**src/rtl/alt_ddrx_sched_pkg.sv**
```systemverilog
// alt_ddrx_sched_pkg: shared FSM state and command-type encodings for the bank command scheduler.
package alt_ddrx_sched_pkg;
    localparam logic [2:0] ST_IDLE   = 3'd0;
    localparam logic [2:0] ST_PCH    = 3'd1;
    localparam logic [2:0] ST_ACT    = 3'd2;
    localparam logic [2:0] ST_RDWR   = 3'd3;
    localparam logic [2:0] ST_SETTLE = 3'd4;

    localparam logic [2:0] CMD_NONE  = 3'd0;
    localparam logic [2:0] CMD_CLOSE = 3'd1;
    localparam logic [2:0] CMD_OPEN  = 3'd2;
    localparam logic [2:0] CMD_READ  = 3'd3;
    localparam logic [2:0] CMD_WRITE = 3'd4;

    // State to resume once the settle cycle that follows a command in state s is over.
    function automatic logic [2:0] next_after(input logic [2:0] s);
        return s == ST_PCH ? ST_ACT : s == ST_ACT ? ST_RDWR : ST_IDLE;
    endfunction
endpackage

```
**src/rtl/alt_ddrx_bank_cmd_sched_if.sv**
```systemverilog
// alt_ddrx_bank_cmd_sched_if: valid/ready request bus into the bank command scheduler.
interface alt_ddrx_bank_cmd_sched_if #(
    parameter int BANK_ADDR_WIDTH  = 3,
    parameter int MEM_IF_ROW_WIDTH = 16
);
    logic                        req_valid;
    logic                        req_ready;
    logic [BANK_ADDR_WIDTH-1:0]  req_bank;
    logic [MEM_IF_ROW_WIDTH-1:0] req_row;
    logic                        req_write;

    modport master (output req_valid, req_bank, req_row, req_write, input req_ready);
    modport slave  (input req_valid, req_bank, req_row, req_write, output req_ready);
endinterface

```
**src/rtl/alt_ddrx_bank_sel.sv**
```systemverilog
// alt_ddrx_bank_sel: selects one bank's readiness, open state and open row by bank index.
module alt_ddrx_bank_sel #(
    parameter int NUM_BANKS        = 8,
    parameter int BANK_ADDR_WIDTH  = 3,
    parameter int MEM_IF_ROW_WIDTH = 16
) (
    input  logic [BANK_ADDR_WIDTH-1:0]            idx,
    input  logic [NUM_BANKS-1:0]                  bank_state,
    input  logic [NUM_BANKS*MEM_IF_ROW_WIDTH-1:0] bank_row,
    input  logic [NUM_BANKS-1:0]                  bank_rdwr_ready,
    input  logic [NUM_BANKS-1:0]                  bank_act_ready,
    input  logic [NUM_BANKS-1:0]                  bank_pch_ready,
    output logic                                  sel_state,
    output logic [MEM_IF_ROW_WIDTH-1:0]           sel_row,
    output logic                                  sel_rdwr,
    output logic                                  sel_act,
    output logic                                  sel_pch
);
    always_comb begin
        sel_state = bank_state[idx];
        sel_row   = bank_row[int'(idx)*MEM_IF_ROW_WIDTH +: MEM_IF_ROW_WIDTH];
        sel_rdwr  = bank_rdwr_ready[idx];
        sel_act   = bank_act_ready[idx];
        sel_pch   = bank_pch_ready[idx];
    end
endmodule

```
**src/rtl/alt_ddrx_bank_cmd_sched.sv**
```systemverilog
// alt_ddrx_bank_cmd_sched: one-request-at-a-time PCH/ACT/RDWR sequencer with a settle cycle after each command.
// ALT_DDRX_OPEN_PAGE_EN selects open-page hit/miss handling; otherwise close-page with auto-precharge.
module alt_ddrx_bank_cmd_sched
    import alt_ddrx_sched_pkg::*;
#(
    parameter int NUM_BANKS        = 8,
    parameter int BANK_ADDR_WIDTH  = 3,
    parameter int MEM_IF_ROW_WIDTH = 16
) (
    input  logic                                  ctl_clk,
    input  logic                                  ctl_reset,
    alt_ddrx_bank_cmd_sched_if.slave              req,
    input  logic [NUM_BANKS-1:0]                  bank_state,
    input  logic [NUM_BANKS*MEM_IF_ROW_WIDTH-1:0] bank_row,
    input  logic [NUM_BANKS-1:0]                  bank_rdwr_ready,
    input  logic [NUM_BANKS-1:0]                  bank_act_ready,
    input  logic [NUM_BANKS-1:0]                  bank_pch_ready,
    output logic [NUM_BANKS-1:0]                  cmd_open,
    output logic [NUM_BANKS-1:0]                  cmd_close,
    output logic [NUM_BANKS-1:0]                  cmd_read,
    output logic [NUM_BANKS-1:0]                  cmd_write,
    output logic [MEM_IF_ROW_WIDTH-1:0]           cmd_row_addr,
    output logic                                  busy
);
    logic [2:0]                  state, after, first_state, cmd;
    logic [BANK_ADDR_WIDTH-1:0]  bank_q, sel_idx;
    logic [MEM_IF_ROW_WIDTH-1:0] row_q, sel_row;
    logic                        write_q, accept, sel_state, sel_rdwr, sel_act, sel_pch;
    logic [NUM_BANKS-1:0]        bank_oh;

    // While idle the selector looks at the incoming bank so hit/miss is known at acceptance.
    assign sel_idx = state == ST_IDLE ? req.req_bank : bank_q;

    alt_ddrx_bank_sel #(
        .NUM_BANKS(NUM_BANKS), .BANK_ADDR_WIDTH(BANK_ADDR_WIDTH), .MEM_IF_ROW_WIDTH(MEM_IF_ROW_WIDTH)
    ) u_sel (
        .idx(sel_idx), .bank_state(bank_state), .bank_row(bank_row),
        .bank_rdwr_ready(bank_rdwr_ready), .bank_act_ready(bank_act_ready), .bank_pch_ready(bank_pch_ready),
        .sel_state(sel_state), .sel_row(sel_row), .sel_rdwr(sel_rdwr), .sel_act(sel_act), .sel_pch(sel_pch)
    );

`ifdef ALT_DDRX_OPEN_PAGE_EN
    localparam bit AUTO_PCH = 1'b0;
    assign first_state = !sel_state ? ST_ACT : sel_row == req.req_row ? ST_RDWR : ST_PCH;
`else
    localparam bit AUTO_PCH = 1'b1;
    logic unused_open_page;
    assign unused_open_page = ^{sel_state, sel_row};
    assign first_state = ST_ACT;
`endif

    assign req.req_ready = state == ST_IDLE && !ctl_reset;
    assign accept        = req.req_valid && req.req_ready;
    assign busy          = state != ST_IDLE;
    assign cmd_row_addr  = row_q;
    assign bank_oh       = NUM_BANKS'(1) << bank_q;

    assign cmd = state == ST_PCH  && sel_pch  ? CMD_CLOSE :
                 state == ST_ACT  && sel_act  ? CMD_OPEN  :
                 state == ST_RDWR && sel_rdwr ? (write_q ? CMD_WRITE : CMD_READ) : CMD_NONE;

    assign cmd_open  = cmd == CMD_OPEN  ? bank_oh : '0;
    assign cmd_read  = cmd == CMD_READ  ? bank_oh : '0;
    assign cmd_write = cmd == CMD_WRITE ? bank_oh : '0;
    assign cmd_close = cmd == CMD_CLOSE || (AUTO_PCH && (cmd == CMD_READ || cmd == CMD_WRITE)) ? bank_oh : '0;

    always_ff @(posedge ctl_clk or posedge ctl_reset) begin
        if (ctl_reset) begin
            state   <= ST_IDLE;
            after   <= ST_IDLE;
            bank_q  <= '0;
            row_q   <= '0;
            write_q <= 1'b0;
        end else if (accept) begin
            state   <= first_state;
            bank_q  <= req.req_bank;
            row_q   <= req.req_row;
            write_q <= req.req_write;
        end else if (cmd != CMD_NONE) begin
            state <= ST_SETTLE;
            after <= next_after(state);
        end else if (state == ST_SETTLE) begin
            state <= after;
        end
    end
endmodule
```
**src/flat_wrapper.sv**
```systemverilog
// flat-port wrapper written by rule: the top's interface ports become plain ports
module alt_ddrx_bank_cmd_sched_flat import alt_ddrx_sched_pkg::*;
#(
    parameter int NUM_BANKS        = 8,
    parameter int BANK_ADDR_WIDTH  = 3,
    parameter int MEM_IF_ROW_WIDTH = 16
)
  (ctl_clk, ctl_reset, bank_state, bank_row, bank_rdwr_ready, bank_act_ready, bank_pch_ready, cmd_open, cmd_close, cmd_read, cmd_write, cmd_row_addr, busy, req_req_valid, req_req_bank, req_req_row, req_req_write, req_req_ready);
  alt_ddrx_bank_cmd_sched_if #(.BANK_ADDR_WIDTH(BANK_ADDR_WIDTH), .MEM_IF_ROW_WIDTH(MEM_IF_ROW_WIDTH)) req_i ();
  input  logic ctl_clk;
  input  logic ctl_reset;
  input  logic [NUM_BANKS-1:0] bank_state;
  input  logic [NUM_BANKS*MEM_IF_ROW_WIDTH-1:0] bank_row;
  input  logic [NUM_BANKS-1:0] bank_rdwr_ready;
  input  logic [NUM_BANKS-1:0] bank_act_ready;
  input  logic [NUM_BANKS-1:0] bank_pch_ready;
  output logic [NUM_BANKS-1:0] cmd_open;
  output logic [NUM_BANKS-1:0] cmd_close;
  output logic [NUM_BANKS-1:0] cmd_read;
  output logic [NUM_BANKS-1:0] cmd_write;
  output logic [MEM_IF_ROW_WIDTH-1:0] cmd_row_addr;
  output logic busy;
  input wire logic [$bits(req_i.req_valid)-1:0] req_req_valid;
  input wire logic [$bits(req_i.req_bank)-1:0] req_req_bank;
  input wire logic [$bits(req_i.req_row)-1:0] req_req_row;
  input wire logic [$bits(req_i.req_write)-1:0] req_req_write;
  output wire logic [$bits(req_i.req_ready)-1:0] req_req_ready;
  assign req_i.req_valid = req_req_valid;
  assign req_i.req_bank = req_req_bank;
  assign req_i.req_row = req_req_row;
  assign req_i.req_write = req_req_write;
  assign req_req_ready = req_i.req_ready;
  alt_ddrx_bank_cmd_sched #(.NUM_BANKS(NUM_BANKS), .BANK_ADDR_WIDTH(BANK_ADDR_WIDTH), .MEM_IF_ROW_WIDTH(MEM_IF_ROW_WIDTH)) u_core (.ctl_clk(ctl_clk), .ctl_reset(ctl_reset), .req(req_i), .bank_state(bank_state), .bank_row(bank_row), .bank_rdwr_ready(bank_rdwr_ready), .bank_act_ready(bank_act_ready), .bank_pch_ready(bank_pch_ready), .cmd_open(cmd_open), .cmd_close(cmd_close), .cmd_read(cmd_read), .cmd_write(cmd_write), .cmd_row_addr(cmd_row_addr), .busy(busy));
endmodule
```
**config.mk**
```make
export PLATFORM = asap7
export DESIGN_NAME = alt_ddrx_bank_cmd_sched_flat
export DESIGN_NICKNAME = d
export VERILOG_FILES = /design/src/rtl/alt_ddrx_sched_pkg.sv /design/src/rtl/alt_ddrx_bank_cmd_sched_if.sv /design/src/rtl/alt_ddrx_bank_sel.sv /design/src/rtl/alt_ddrx_bank_cmd_sched.sv /design/src/flat_wrapper.sv
export SDC_FILE = /design/constraint.sdc
export NUM_CORES = 1
export LEC_CHECK = 0
export ABC_AREA = 1
export BUFFER_PORTS_ARGS = -buffer_cell BUFx2_ASAP7_75t_R
export CAP_MARGIN = 20
export CORE_MARGIN = 3
export CORE_UTILIZATION = 36
export CORNER = BC
export DETAILED_ROUTE_END_ITERATION = 8
export PLACE_DENSITY_LB_ADDON = 0.1
export SYNTH_ARGS = -nofsm -noshare
export SYNTH_HDL_FRONTEND = slang
export SYNTH_SLANG_ARGS = --single-unit
```
**constraint.sdc**
```tcl
# times in ps, capacitances in fF
create_clock -name ctl_clk -period 230 [get_ports ctl_clk]
set_input_delay 23 -clock ctl_clk [delete_from_list [all_inputs] [get_ports ctl_clk]]
set_output_delay 23 -clock ctl_clk [all_outputs]
set_load 1 [all_outputs]
```
# Yosys cells after proc, flatten, opt, wreduce, memory -nomap -nowiden
# Cells that the tools add are included.
# totals
ff_bits	26
input_bits	183
output_inout_bits	50
# op_classes
order_cmp	1
n_eq_ne	8
n_shift	1
n_mux	20
bitwise	1
reduce_logical	13
# op_table
op	n
$mux W8	4
$mux W3	9
$eq A3 B2 Y1 const B	4
$bmux W1 S3	3
$reduce_bool A3 Y1	3
$shl A1 B3 Y8 const A	1
$eq A3 B1 Y1 const B	2
$eq A3 B3 Y1 const B	2
$logic_and A1 B1 Y1	5
$lt A3 B4 Y1 const B	1
$logic_not A3 Y1	1
$mux W1	3
$logic_or A1 B1 Y1	2
$mux W2	1
$reduce_and A2 Y1	1
$logic_not A1 Y1	1
$not A1 Y1	1

# Depth between registers and ports, before layout
# Gate-level depths: netlist of the first run.
# depth
word_depth	12
depth_mapped	12
ltp_nobuf	10

# Hierarchy
# Synthesis of the first run repeated with hierarchy kept, for this count alone.
# hier_totals
cells_unflattened	513
hier_area_um2	66.120
# modules_own_cells
module	n_inst	cells_each	area_per_inst_um2	seq_area_each_um2
alt_ddrx_bank_sel	1	334	41.728	0.000
alt_ddrx_bank_cmd_sched	1	179	24.392	9.477

# Least setup slack after synthesis of the first run
# No wires, ideal clock.
# synth_timing
path_type	reg-to-output
startpoint	register u_core.state[0]
endpoint	output port cmd_open[1]
arrival_ps	230.7
required_time_ps	207.0
setup_slack_ps	-23.7
path_stages_with_launch	12
n_path_buf	2
path_cell_list	DFFASRHQNx1 NAND2x2 OAI21x1 INVx4 NOR2x2 BUFx6f OAI21x1 NOR2x1 OAI21x1 AOI21x1 BUFx6f AND2x2
# synth_via
elab_chain_cells	10
# synth_lines
element	line_no	rtl
start, declared	alt_ddrx_bank_cmd_sched.sv:25	logic [2:0] state, after, first_state, cmd;
start signal, assigned	alt_ddrx_bank_cmd_sched.sv:75	state <= first_state;
start signal, assigned	alt_ddrx_bank_cmd_sched.sv:83	state <= after;
$logic_not A3 Y1	alt_ddrx_bank_cmd_sched.sv:32	assign sel_idx = state == ST_IDLE ? req.req_bank : bank_q;
$mux W3	alt_ddrx_bank_cmd_sched.sv:32	
$bmux W1 S3	alt_ddrx_bank_sel.sv:22	sel_rdwr = bank_rdwr_ready[idx];
$mux W1 (implied by the code)	alt_ddrx_bank_sel.sv:22	
$logic_and A1 B1 Y1	alt_ddrx_bank_cmd_sched.sv:60	state == ST_RDWR && sel_rdwr ? (write_q ? CMD_WRITE : CMD_READ) : CMD_NONE;
$mux W3	alt_ddrx_bank_cmd_sched.sv:60	
$mux W3	alt_ddrx_bank_cmd_sched.sv:59	state == ST_ACT && sel_act ? CMD_OPEN :
$mux W3 (*)	alt_ddrx_bank_cmd_sched.sv:58	assign cmd = state == ST_PCH && sel_pch ? CMD_CLOSE :
$eq A3 B2 Y1 (*)	alt_ddrx_bank_cmd_sched.sv:62	assign cmd_open = cmd == CMD_OPEN ? bank_oh : '0;
$mux W8 (*)	alt_ddrx_bank_cmd_sched.sv:62	
end, declared	flat_wrapper.sv:17	output logic [NUM_BANKS-1:0] cmd_open;
# Mark *: on every way between the ends. The rest lies on a longest branch, timed or not. The select of a mux whose other input is x is not followed.

# Worst setup path in the final report of the first run
# layout_timing
startpoint	register u_core.state[0]
endpoint	output port cmd_close[3]
# layout_via
elab_chain_cells	12
# layout_lines
element	line_no	rtl
$logic_not A3 Y1	alt_ddrx_bank_cmd_sched.sv:32	
$mux W3	alt_ddrx_bank_cmd_sched.sv:32	
$bmux W1 S3	alt_ddrx_bank_sel.sv:22	
$mux W1 (implied by the code)	alt_ddrx_bank_sel.sv:22	
$logic_and A1 B1 Y1	alt_ddrx_bank_cmd_sched.sv:60	
$mux W3	alt_ddrx_bank_cmd_sched.sv:60	
$mux W3	alt_ddrx_bank_cmd_sched.sv:59	
$mux W3 (*)	alt_ddrx_bank_cmd_sched.sv:58	
$eq A3 B2 Y1 or $eq A3 B3 Y1 (tied branches)	alt_ddrx_bank_cmd_sched.sv:65	assign cmd_close = cmd == CMD_CLOSE || (AUTO_PCH && (cmd == CMD_READ || cmd == CMD_WRITE)) ? bank_oh : '0;
$logic_or A1 B1 Y1	alt_ddrx_bank_cmd_sched.sv:65	
$logic_or A1 B1 Y1 (*)	alt_ddrx_bank_cmd_sched.sv:65	
$mux W8 (*)	alt_ddrx_bank_cmd_sched.sv:65	
end, declared	flat_wrapper.sv:18	output logic [NUM_BANKS-1:0] cmd_close;
# Marked as above.

==> flow_metrics.tcl, run 1 <==
set metrics [dict create \
    status "complete, but fails checks" \
    violations "negative setup slack" \
    placed_cell_area_um2 44.5 \
    r2r_end "u_core.state[2]" \
    htreeDepth 1 \
    num_vias 2952 \
    synth_ff_type "DFFASRHQNx1" \
    syn_inst 277 \
    p_per_area_nw_per_um2 36700 \
    synth.most_common_cell "INVx1" \
    drive_gt1_share_pct 46.1 \
    dr.pass1.iters 2 \
    wl_per_cell_um 1.87 \
    rows 34 \
    grt_pass1_wl_mm 1.53 \
    yosys_warnings 1 \
    final_cells 528 \
    start_util_pct 37.2 \
    grtUsagem4_pct 3.18 \
    area_growth_pct 54.0 \
    synth-seq-cells 25 \
    setup_ws_ps -64.1 \
    clkTransAtPathRegs_ps 33 \
    required_ps 207 \
    grt-ovfl-total 0 \
    synthTopCellsByArea "DFFASRHQNx1 30%, OAI21x1 9.8%, AOI21x1 9.4%" \
    syn_area_per_cell_um2 0.116 \
    r2r_cells 12 \
    timing.fmax_mhz 3400 \
    syn-cell-area_um2 32.1 \
    dp_hpwl_um 817 \
    worst_setup_path_end_kind "output port" \
    die_h_um 15.4 \
    yosys-top-cells-count "54 x INVx1, 33 x NOR2x1, 27 x OAI21x1" \
    routed_wl_um 986 \
    cts_sinks 25 \
    worst-setup-path-type "flip-flop to output port" \
    tightest_slew_ps 59.2 \
    grtUsagem3_pct 8.22 \
    synth_seq_area_share_pct 29.5 \
    yosysTopAreaCell "DFFASRHQNx1" \
    drt-vias-per-instance 5.59 \
    rsz0062_at_grt "true" \
    clk_latency_ps 38 \
    drcViolationCount 0 \
    drv_slew 0 \
    core_area_um2 86.3 \
    drtAntennaViolNets 0 \
    peakVddDrop_v 0.00725 \
    fin_hold_ws_ps 4.59 \
    fin_crit_sh_pct 128 \
    setup_viol 37 \
    die_w_um 15.4 \
    reg2reg_slack_ps -22 \
    io-pin-count 233 \
    arrival_ps 271 \
    r2r_start "u_core.state[0]" \
    gp_congestion 0.539 \
    dr.first_iter.drc_count 46 \
    stdcell_area_um2 49.5 \
    track_usage_pct 4.93 \
    dp.cells 487 \
    finalHoldViolCount 0 \
    async_flop_share_pct 100 \
    busiest_layer "M2" \
    grt_use_m2_pct 10.5 \
    synth_cell_type_count 24 \
    cts_buffer_depth 2 \
    grt_max_degree 26 \
    first_global_vias 2864 \
    root_buffer "BUFx2" \
    fin_crit_ps 294 \
    antenna_cells 0 \
    nNetsFinal 644 \
    io_buffers 96 \
    cp_max_fo 5 \
    cp-start-kind "flip-flop" \
    final_core_util_pct 57.3 \
    relSlewSlack_pct 81.5 \
    cts_buffers 3 \
    drv_cap 0 \
    leakagePower_nw 29.4 \
    cts_tree "done" \
    hold_class "input port to async pin" \
    finalSetupTns_ps -2030 \
    synth_top_area_share_pct 29.5 \
    dieArea_um2 238 \
    skew_ps 3.50 \
]
cell families after synthesis:
group | share of synthesized area [%]
AND/OR/NAND/NOR | 32.1
AO/OA/AOI/OAI | 26.2
buffers and inverters | 12.0
flip-flops | 29.5
other | 0.136
power by group:
group | internal, mW | leakage [nW] | switching (mW)
Clock | 0.0211 | 0.196 | 0.0532
Combinational | 0.631 | 26.3 | 0.749
Sequential | 0.284 | 2.90 | 0.0769
state kept, by name, indices dropped and copies added, names as in the netlist:
signal,flops
u_core.cmd_row_addr,16
u_core.bank_q,3
u_core.state,3
u_core.after,2
u_core.write_q,1
per-layer routing:
layer,wire [µm],vias up,part of all wire (%)
M7,0,-,0
M6,0,0,0
M5,86,0,8.7
M4,132,40,13
M3,388,148,39
M2,379,1553,38
M1,-,1211,-
final cells by class:
| cell class | count | area [µm²] |
|---|---|---|
| Fill cell | 551 | 36.8 |
| Clock buffer | 3 | 0.219 |
| Multi-Input combinational cell | 184 | 19.6 |
| Clock inverter | 1 | 0.0875 |
| Inverter | 58 | 2.73 |
| Timing Repair Buffer | 164 | 14.2 |
| Tap cell | 68 | 1.98 |
| Sequential cell | 25 | 9.48 |
| Tie cell | 25 | 1.09 |
what timing repair did:
item / 4_1_cts / 5_1_grt
hold endpoints to repair: 19 / 1
setup buffers: 8 / 7
gates resized for setup: 54 / 1
hold buffers: 19 / 1
pin swaps: 34 / 16
cloned: 4 / 0
setup endpoints to repair: 37 / 37
through the flow:
step                      setup WS [ps]  total power, mW
after CTS                         -65.2             1.78
after detailed placement          -32.9             1.59
final                             -64.1             1.82
after global placement            -31.4             1.58
after floorplan                   -23.3             1.29
after global routing              -77.5             1.90
how the worst max path moves through the flow:
stage | from | endpoint | slack [ps] | cells after the start
3_5_place_dp | u_core.state[0] | cmd_write[6] | -33 | 10
4_1_cts | u_core.state[0] | cmd_close[3] | -65 | 11
6_report | u_core.state[0] | cmd_close[3] | -64 | 12
2_1_floorplan | u_core.state[0] | cmd_open[1] | -23 | 11
3_3_place_gp | u_core.state[0] | cmd_write[3] | -31 | 10
5_1_grt | u_core.state[0] | cmd_write[1] | -78 | 10
placed cells by master (no fill, tap or decap), drive strengths merged:
master and n:
OA211 1, AOI211 1, AND3 20, AO21 20, AOI21 28, NOR2 36
BUF 167, INV 59, NAND2 17, NAND3 2, OAI21 27, TIEHI 25
NOR3 5, AND2 25, DFFASRHQN 25, OA21 2
worst max-delay path, cell delays in order, from the launching register on:
cell	delay, ps
DFFASRHQNx1	54
NAND2x2	23
NOR2x2	20
NAND2x2	18
BUFx3	17
AOI21x1	10
OAI21x1	11
AOI21x1	10
OAI21x1	10
NAND2x1	11
BUFx3	20
AND2x4	15
BUFx6f	11
Power figures use the tool's default switching activity.
==> inputs of run 2 (changes only) <==
--- a/config.mk
+++ b/config.mk
@@ -5,11 +5,10 @@
 export SDC_FILE = /design/constraint.sdc
 export NUM_CORES = 1
 export LEC_CHECK = 0
-export ABC_AREA = 1
 export BUFFER_PORTS_ARGS = -buffer_cell BUFx2_ASAP7_75t_R
 export CAP_MARGIN = 20
 export CORE_MARGIN = 3
-export CORE_UTILIZATION = 36
+export CORE_UTILIZATION = 35
 export CORNER = BC
 export DETAILED_ROUTE_END_ITERATION = 8
 export PLACE_DENSITY_LB_ADDON = 0.1
==> run 2 against run 1 <==
Effect of this change:
- the flow still finishes with violations (negative setup slack)
- final area decreased by 7.7%
- global-route usage increased by 0.11 points
- register-to-register slack got worse by 6 ps
- cell count decreased by 9.5%
- setup slack improved by 7.2 ps
- largest power group unchanged
- highest routed layer unchanged
==> flow_metrics.tcl, run 2 <==
set metrics [dict create \
    syn_inst 245 \
    yosys_warnings 1 \
    fin_crit_ps 287 \
    cp-start-kind "flip-flop" \
    leakagePower_nw 27.8 \
    tightest_slew_ps 57.5 \
    relSlewSlack_pct 82.0 \
    synth_ff_type "DFFASRHQNx1" \
    grt_max_degree 26 \
    wl_per_cell_um 2.10 \
    timing.fmax_mhz 3490 \
    fin_crit_sh_pct 125 \
    die_w_um 15.1 \
    peakVddDrop_v 0.00885 \
    status "complete, but fails checks" \
    setup_viol 37 \
    finalHoldViolCount 0 \
    drt-vias-per-instance 6.00 \
    async_flop_share_pct 100 \
    cts_sinks 25 \
    worst_setup_path_end_kind "output port" \
    worst-setup-path-type "flip-flop to output port" \
    yosys-top-cells-count "42 x INVx1, 30 x OA21x2, 28 x AND3x1" \
    skew_ps 3.17 \
    cts_buffers 3 \
    arrival_ps 264 \
    dr.first_iter.drc_count 87 \
    cts_buffer_depth 2 \
    htreeDepth 1 \
    nNetsFinal 598 \
    cts_tree "done" \
    clkTransAtPathRegs_ps 31 \
    routed_wl_mm 1.00 \
    io_buffers 96 \
    grt-ovfl-total 0 \
    antenna_cells 0 \
    cp_max_fo 4 \
    grtUsagem3_pct 7.64 \
    stdcell_area_um2 45.7 \
    dieArea_um2 229 \
    violations "negative setup slack" \
    synth-seq-cells 25 \
    drv_slew 0 \
    final_cell_mix "88 x BUFx2, 48 x BUFx3, 42 x INVx1" \
    busiest_layer "M2" \
    drv_cap 0 \
    synthTopCellsByArea "DFFASRHQNx1 33%, OA21x2 11%, AND3x1 8.4%" \
    syn_area_per_cell_um2 0.119 \
    die_h_um 15.1 \
    yosysTopAreaCell "DFFASRHQNx1" \
    final_cells 478 \
    drt-m2-wl_um 418 \
    grt_use_m2_pct 11.5 \
    route.m4.wl_um 178 \
    track_usage_pct 5.04 \
    synth_seq_area_share_pct 32.6 \
    synth.most_common_cell "INVx1" \
    fillCellCount 463 \
    first_global_vias 2693 \
    dr.pass1.iters 4 \
    hold_class "input port to async pin" \
    setup_ws_ps -56.9 \
    required_ps 207 \
    synth_top_area_share_pct 32.6 \
    synth_cell_type_count 32 \
    placed_cell_area_um2 40.8 \
    drtAntennaViolNets 0 \
    drive_gt1_share_pct 54.1 \
    fin_hold_ws_ps 8.59 \
    p_per_area_nw_per_um2 36000 \
    wl_m3_um 363 \
    root_buffer "BUFx2" \
    final_core_util_pct 58.2 \
    largest_reg_flops 16 \
    dp_hpwl_um 787 \
    syn-cell-area_um2 29.1 \
    grt_pass1_wl_mm 1.48 \
    num_vias 2866 \
    drcViolationCount 0 \
    rsz0062_at_grt "true" \
    rows 32 \
    clk_latency_ps 36 \
    grtUsagem4_pct 4.50 \
    core_area_um2 78.4 \
    area_growth_pct 56.9 \
    final_common_cell "BUFx2" \
    io-pin-count 233 \
    dp.cells 438 \
    gp_congestion 0.545 \
    start_util_pct 37.1 \
]
## run 2: cells by family (layout without fill, tap and decap cells)
logic type / after synthesis / in the layout / synth area share [%]
compound gates: 83 / 83 / 30.8
simple gates: 77 / 81 / 24.9
other cells: 1 / 25 / 0.150
buf+inv: 59 / 200 / 11.6
flops: 25 / 25 / 32.6
## run 2: cell type report
| class | count | area, µm² | area share (%) |
|---|---|---|---|
| clock buffers | 4 | 0.292 | 0.639 |
| inverters | 43 | 1.95 | 4.28 |
| multi-input cells | 164 | 17.6 | 38.6 |
| flip-flops and latches | 25 | 9.48 | 20.8 |
| well taps | 64 | 1.87 | 4.09 |
| tie cells | 25 | 1.09 | 2.40 |
| repair buffers | 152 | 13.2 | 29.0 |
| repair inverters | 1 | 0.0875 | 0.192 |
## run 2: per-stage QoR
stage	worst slack, ps	power [mW]	TNS (ps)
detailed placement	-31.3	1.40	-945
floorplan	-13.4	1.14	-308
finish	-56.9	1.64	-1849
global route	-66.4	1.71	-2194
global placement	-27.8	1.40	-846
CTS	-57.7	1.60	-1862
## run 2: power by group
group / switching [mW] / leakage, nW / internal [mW] / total, mW
clock network: 0.0489 / 0.174 / 0.0234 / 0.0723
registers: 0.0440 / 3.02 / 0.296 / 0.340
logic: 0.585 / 24.6 / 0.645 / 1.23
total: 0.678 / 27.8 / 0.965 / 1.64
## run 2: worst paths after layout
path	from	to	slack, ps	cells past startpoint
max reg2reg	u_core.state[2]	u_core.after[0]	-28	10
min	ctl_reset	u_core.after[1]	9	3
max	u_core.state[2]	cmd_open[1]	-57	9
min reg2reg	u_core.after[0]	u_core.after[0]	57	2
max in group asynchronous	ctl_reset	u_core.write_q	205	3
min in group ctl_clk	req_req_row[3]	u_core.cmd_row_addr[3]	9	3
## run 2: per-layer routing
layer | part of all wire [%] | vias up
M5 | 4.2 | 0
M3 | 36 | 168
M4 | 18 | 24
M2 | 42 | 1520
M1 | - | 1154
M7 | 0 | -
M6 | 0 | 0
## run 2: what timing repair did
item | in CTS | in global routing
setup endpoints to repair | 35 | 38
resized for setup | 48 | 8
pin swaps | 30 | 12
cloned | 4 | 3
setup buffers | 10 | 2
hold endpoints to repair | 19 | 0
hold buffers | 19 | 0
## run 2: critical path: stages (launching register included)
cell,delay [ps]
DFFASRHQNx1,49
AND3x4,30
BUFx6f,15
OA211x2,25
OR3x1,20
OA211x2,28
NOR3x1,14
BUFx3,20
AND2x4,14
BUFx6f,11
==> inputs of run 3 (changes only) <==
--- a/config.mk
+++ b/config.mk
@@ -8,10 +8,11 @@
 export BUFFER_PORTS_ARGS = -buffer_cell BUFx2_ASAP7_75t_R
 export CAP_MARGIN = 20
 export CORE_MARGIN = 3
-export CORE_UTILIZATION = 35
+export CORE_UTILIZATION = 38
 export CORNER = BC
+export CTS_CLUSTER_SIZE = 30
 export DETAILED_ROUTE_END_ITERATION = 8
-export PLACE_DENSITY_LB_ADDON = 0.1
+export PLACE_DENSITY = 0.82
 export SYNTH_ARGS = -nofsm -noshare
 export SYNTH_HDL_FRONTEND = slang
 export SYNTH_SLANG_ARGS = --single-unit
==> constraint.sdc (replaced) <==
# times in ps, capacitances in fF
create_clock -name ctl_clk -period 280 [get_ports ctl_clk]
set_input_delay 28 -clock ctl_clk [delete_from_list [all_inputs] [get_ports ctl_clk]]
set_output_delay 28 -clock ctl_clk [all_outputs]
set_load 1 [all_outputs]
==> run 3 against run 2 <==
Effect of this change:
- the run still ends with negative setup slack unresolved
- clock-buffer cell count shrank 1
- first-iteration DRC count shrank 23%
- hold slack lost 6.7 ps
- critical path type unchanged
- sequential share of layout area grew 1.3 points
- clock skew grew 1.7 ps
- clock power shrank 10%
- combinational power shrank 24%
- critical endpoint is now cmd_read[7]
==> flow_metrics.tcl, run 3 (synthesis gave the netlist of run 2 again) <==
set metrics [dict create \
    status "complete, but fails checks" \
    violations "negative setup slack" \
    drv_cap 0 \
    largest_reg_flops 16 \
    final_cell_mix "83 x BUFx2, 52 x BUFx3, 42 x INVx1" \
    cts_buffer_depth 2 \
    antenna_cells 0 \
    dr.first_iter.drc_count 67 \
    dr.pass1.iters 4 \
    dp_hpwl_um 762 \
    dieArea_um2 218 \
    p_total_mw 1.29 \
    fin_crit_ps 305 \
    finalHoldViolCount 0 \
    drcViolationCount 0 \
    worst_setup_path_end_kind "output port" \
    area_growth_pct 47.7 \
    cp-start-kind "flip-flop" \
    hold_class "input port to flip-flop" \
    root_buffer "BUFx2" \
    setup_ws_ps -25.5 \
    drive_gt1_share_pct 52.3 \
    timing.fmax_mhz 3270 \
    arrival_ps 277 \
    path_cells "AND3x4 > INVx6 > AO21x2 > AO21x1 > AO221x2 > NOR2x2 > AND3x1 > BUFx2" \
    core_area_um2 72.8 \
    stdcell_area_um2 43.0 \
    fin_crit_sh_pct 109 \
    grt-ovfl-total 0 \
    start_util_pct 40.0 \
    die_w_um 14.8 \
    finalSetupTns_ps -687 \
    clkTransAtPathRegs_ps 33 \
    htreeDepth 1 \
    nNetsFinal 582 \
    slowest_delay_ps 56 \
    gp_congestion 0.539 \
    required_ps 252 \
    io_buffers 96 \
    cts_tree "done" \
    fin_hold_ws_ps 1.85 \
    final_common_cell "BUFx2" \
    drv_slew 0 \
    die_h_um 14.8 \
    rsz0062_at_grt "true" \
    slowest_stage "DFFASRHQNx1" \
    placed_cell_area_um2 38.7 \
    route.m4.wl_um 188 \
    wl_per_cell_um 2.21 \
    drt-m2-wl_um 374 \
    routed_wl_mm 1.02 \
    num_vias 2991 \
    fillCellCount 350 \
    track_usage_pct 5.04 \
    first_global_vias 2527 \
    rows 31 \
    wl_m3_um 400 \
    p_per_area_nw_per_um2 30000 \
    io-pin-count 233 \
    drtAntennaViolNets 0 \
    dp.cells 424 \
    reg2reg_slack_ps 13 \
    final_cells 460 \
    setup_viol 32 \
    relSlewSlack_pct 77.3 \
    grt_max_degree 26 \
    cp_top_family "compound AO/OA/AOI/OAI gates" \
    cp_max_fo 7 \
    cts_buffers 3 \
    tightest_slew_ps 72.6 \
    cp_num_buf_inv 2 \
    cts_sinks 25 \
    skew_ps 4.91 \
    worst-setup-path-type "flip-flop to output port" \
    leakagePower_nw 24.6 \
    clk_latency_ps 39 \
    drt-vias-per-instance 6.50 \
    grt_pass1_wl_mm 1.39 \
    peakVddDrop_v 0.00620 \
]
run 3: cell types whose count changed in the layout (fill, tap and decap cells not counted), moves of 4 or more:
cell and change:
BUFx6f -18, BUFx2 -5, BUFx3 +4, AND2x4 -9, AND2x2 +9
run 3: layout make-up:
cell class	instances	area (µm²)	area share (%)
timing repair buffer	134	10.7	24.8
clock inverter	1	0.102	0.237
sequential	25	9.48	22.0
timing repair inverter	2	0.175	0.407
tie	25	1.09	2.54
inverter	43	1.95	4.54
clock buffer	3	0.219	0.509
tap	62	1.81	4.20
multi-input combinational	165	17.5	40.7
run 3: worst reg2reg max path: stages (launching register included):
cell and delay (ps):
DFFASRHQNx1 55, AND3x4 33, BUFx6f 16, OA211x2 25
OR3x1 21, OA211x2 34, NOR3x1 20, BUFx3 16
BUFx3 13, OA211x2 20
run 3: what timing repair did:
action                                 in CTS  in global routing
hold buffers                               13                  2
endpoints found under the hold margin      13                  2
setup buffers                               9                  3
setup endpoints to repair                  32                 33
pin swaps                                  10                 28
gates cloned                                5                  2
resized for setup                          10                 32
run 3: power by group:
| group | internal [mW] | switching [mW] | total (mW) |
|---|---|---|---|
| combinational | 0.464 | 0.475 | 0.940 |
| clock | 0.0182 | 0.0468 | 0.0650 |
| sequential | 0.244 | 0.0414 | 0.285 |
run 3: stage by stage:
stage / setup slack, ps / util, %
2_1_floorplan: 31.0 / -
3_3_place_gp: 13.8 / 53.1
3_5_place_dp: 13.1 / 53.1
4_1_cts: -23.2 / 57.3
5_1_grt: -33.0 / 59.1
6_report: -25.5 / 59.1
run 3: final timing paths:
check | from | endpoint | cells after the start
max in group asynchronous | ctl_reset | u_core.write_q | 3
min in group asynchronous | ctl_reset | u_core.cmd_row_addr[11] | 3
setup / recovery | u_core.state[1] | cmd_read[7] | 8
setup reg to reg | u_core.state[2] | u_core.after[0] | 9
hold / removal | req_req_row[14] | u_core.cmd_row_addr[14] | 2
hold reg to reg | u_core.after[0] | u_core.after[0] | 2
run 3: metal layers:
metal | vias up | track usage [%] | share of wire (%)
M4 | 33 | 4.24 | 19
M5 | 0 | 1.40 | 5.0
M1 | 1123 | - | -
M7 | - | 0 | 0
M2 | 1578 | 11.1 | 37
M6 | 0 | 0 | 0
M3 | 257 | 8.16 | 39
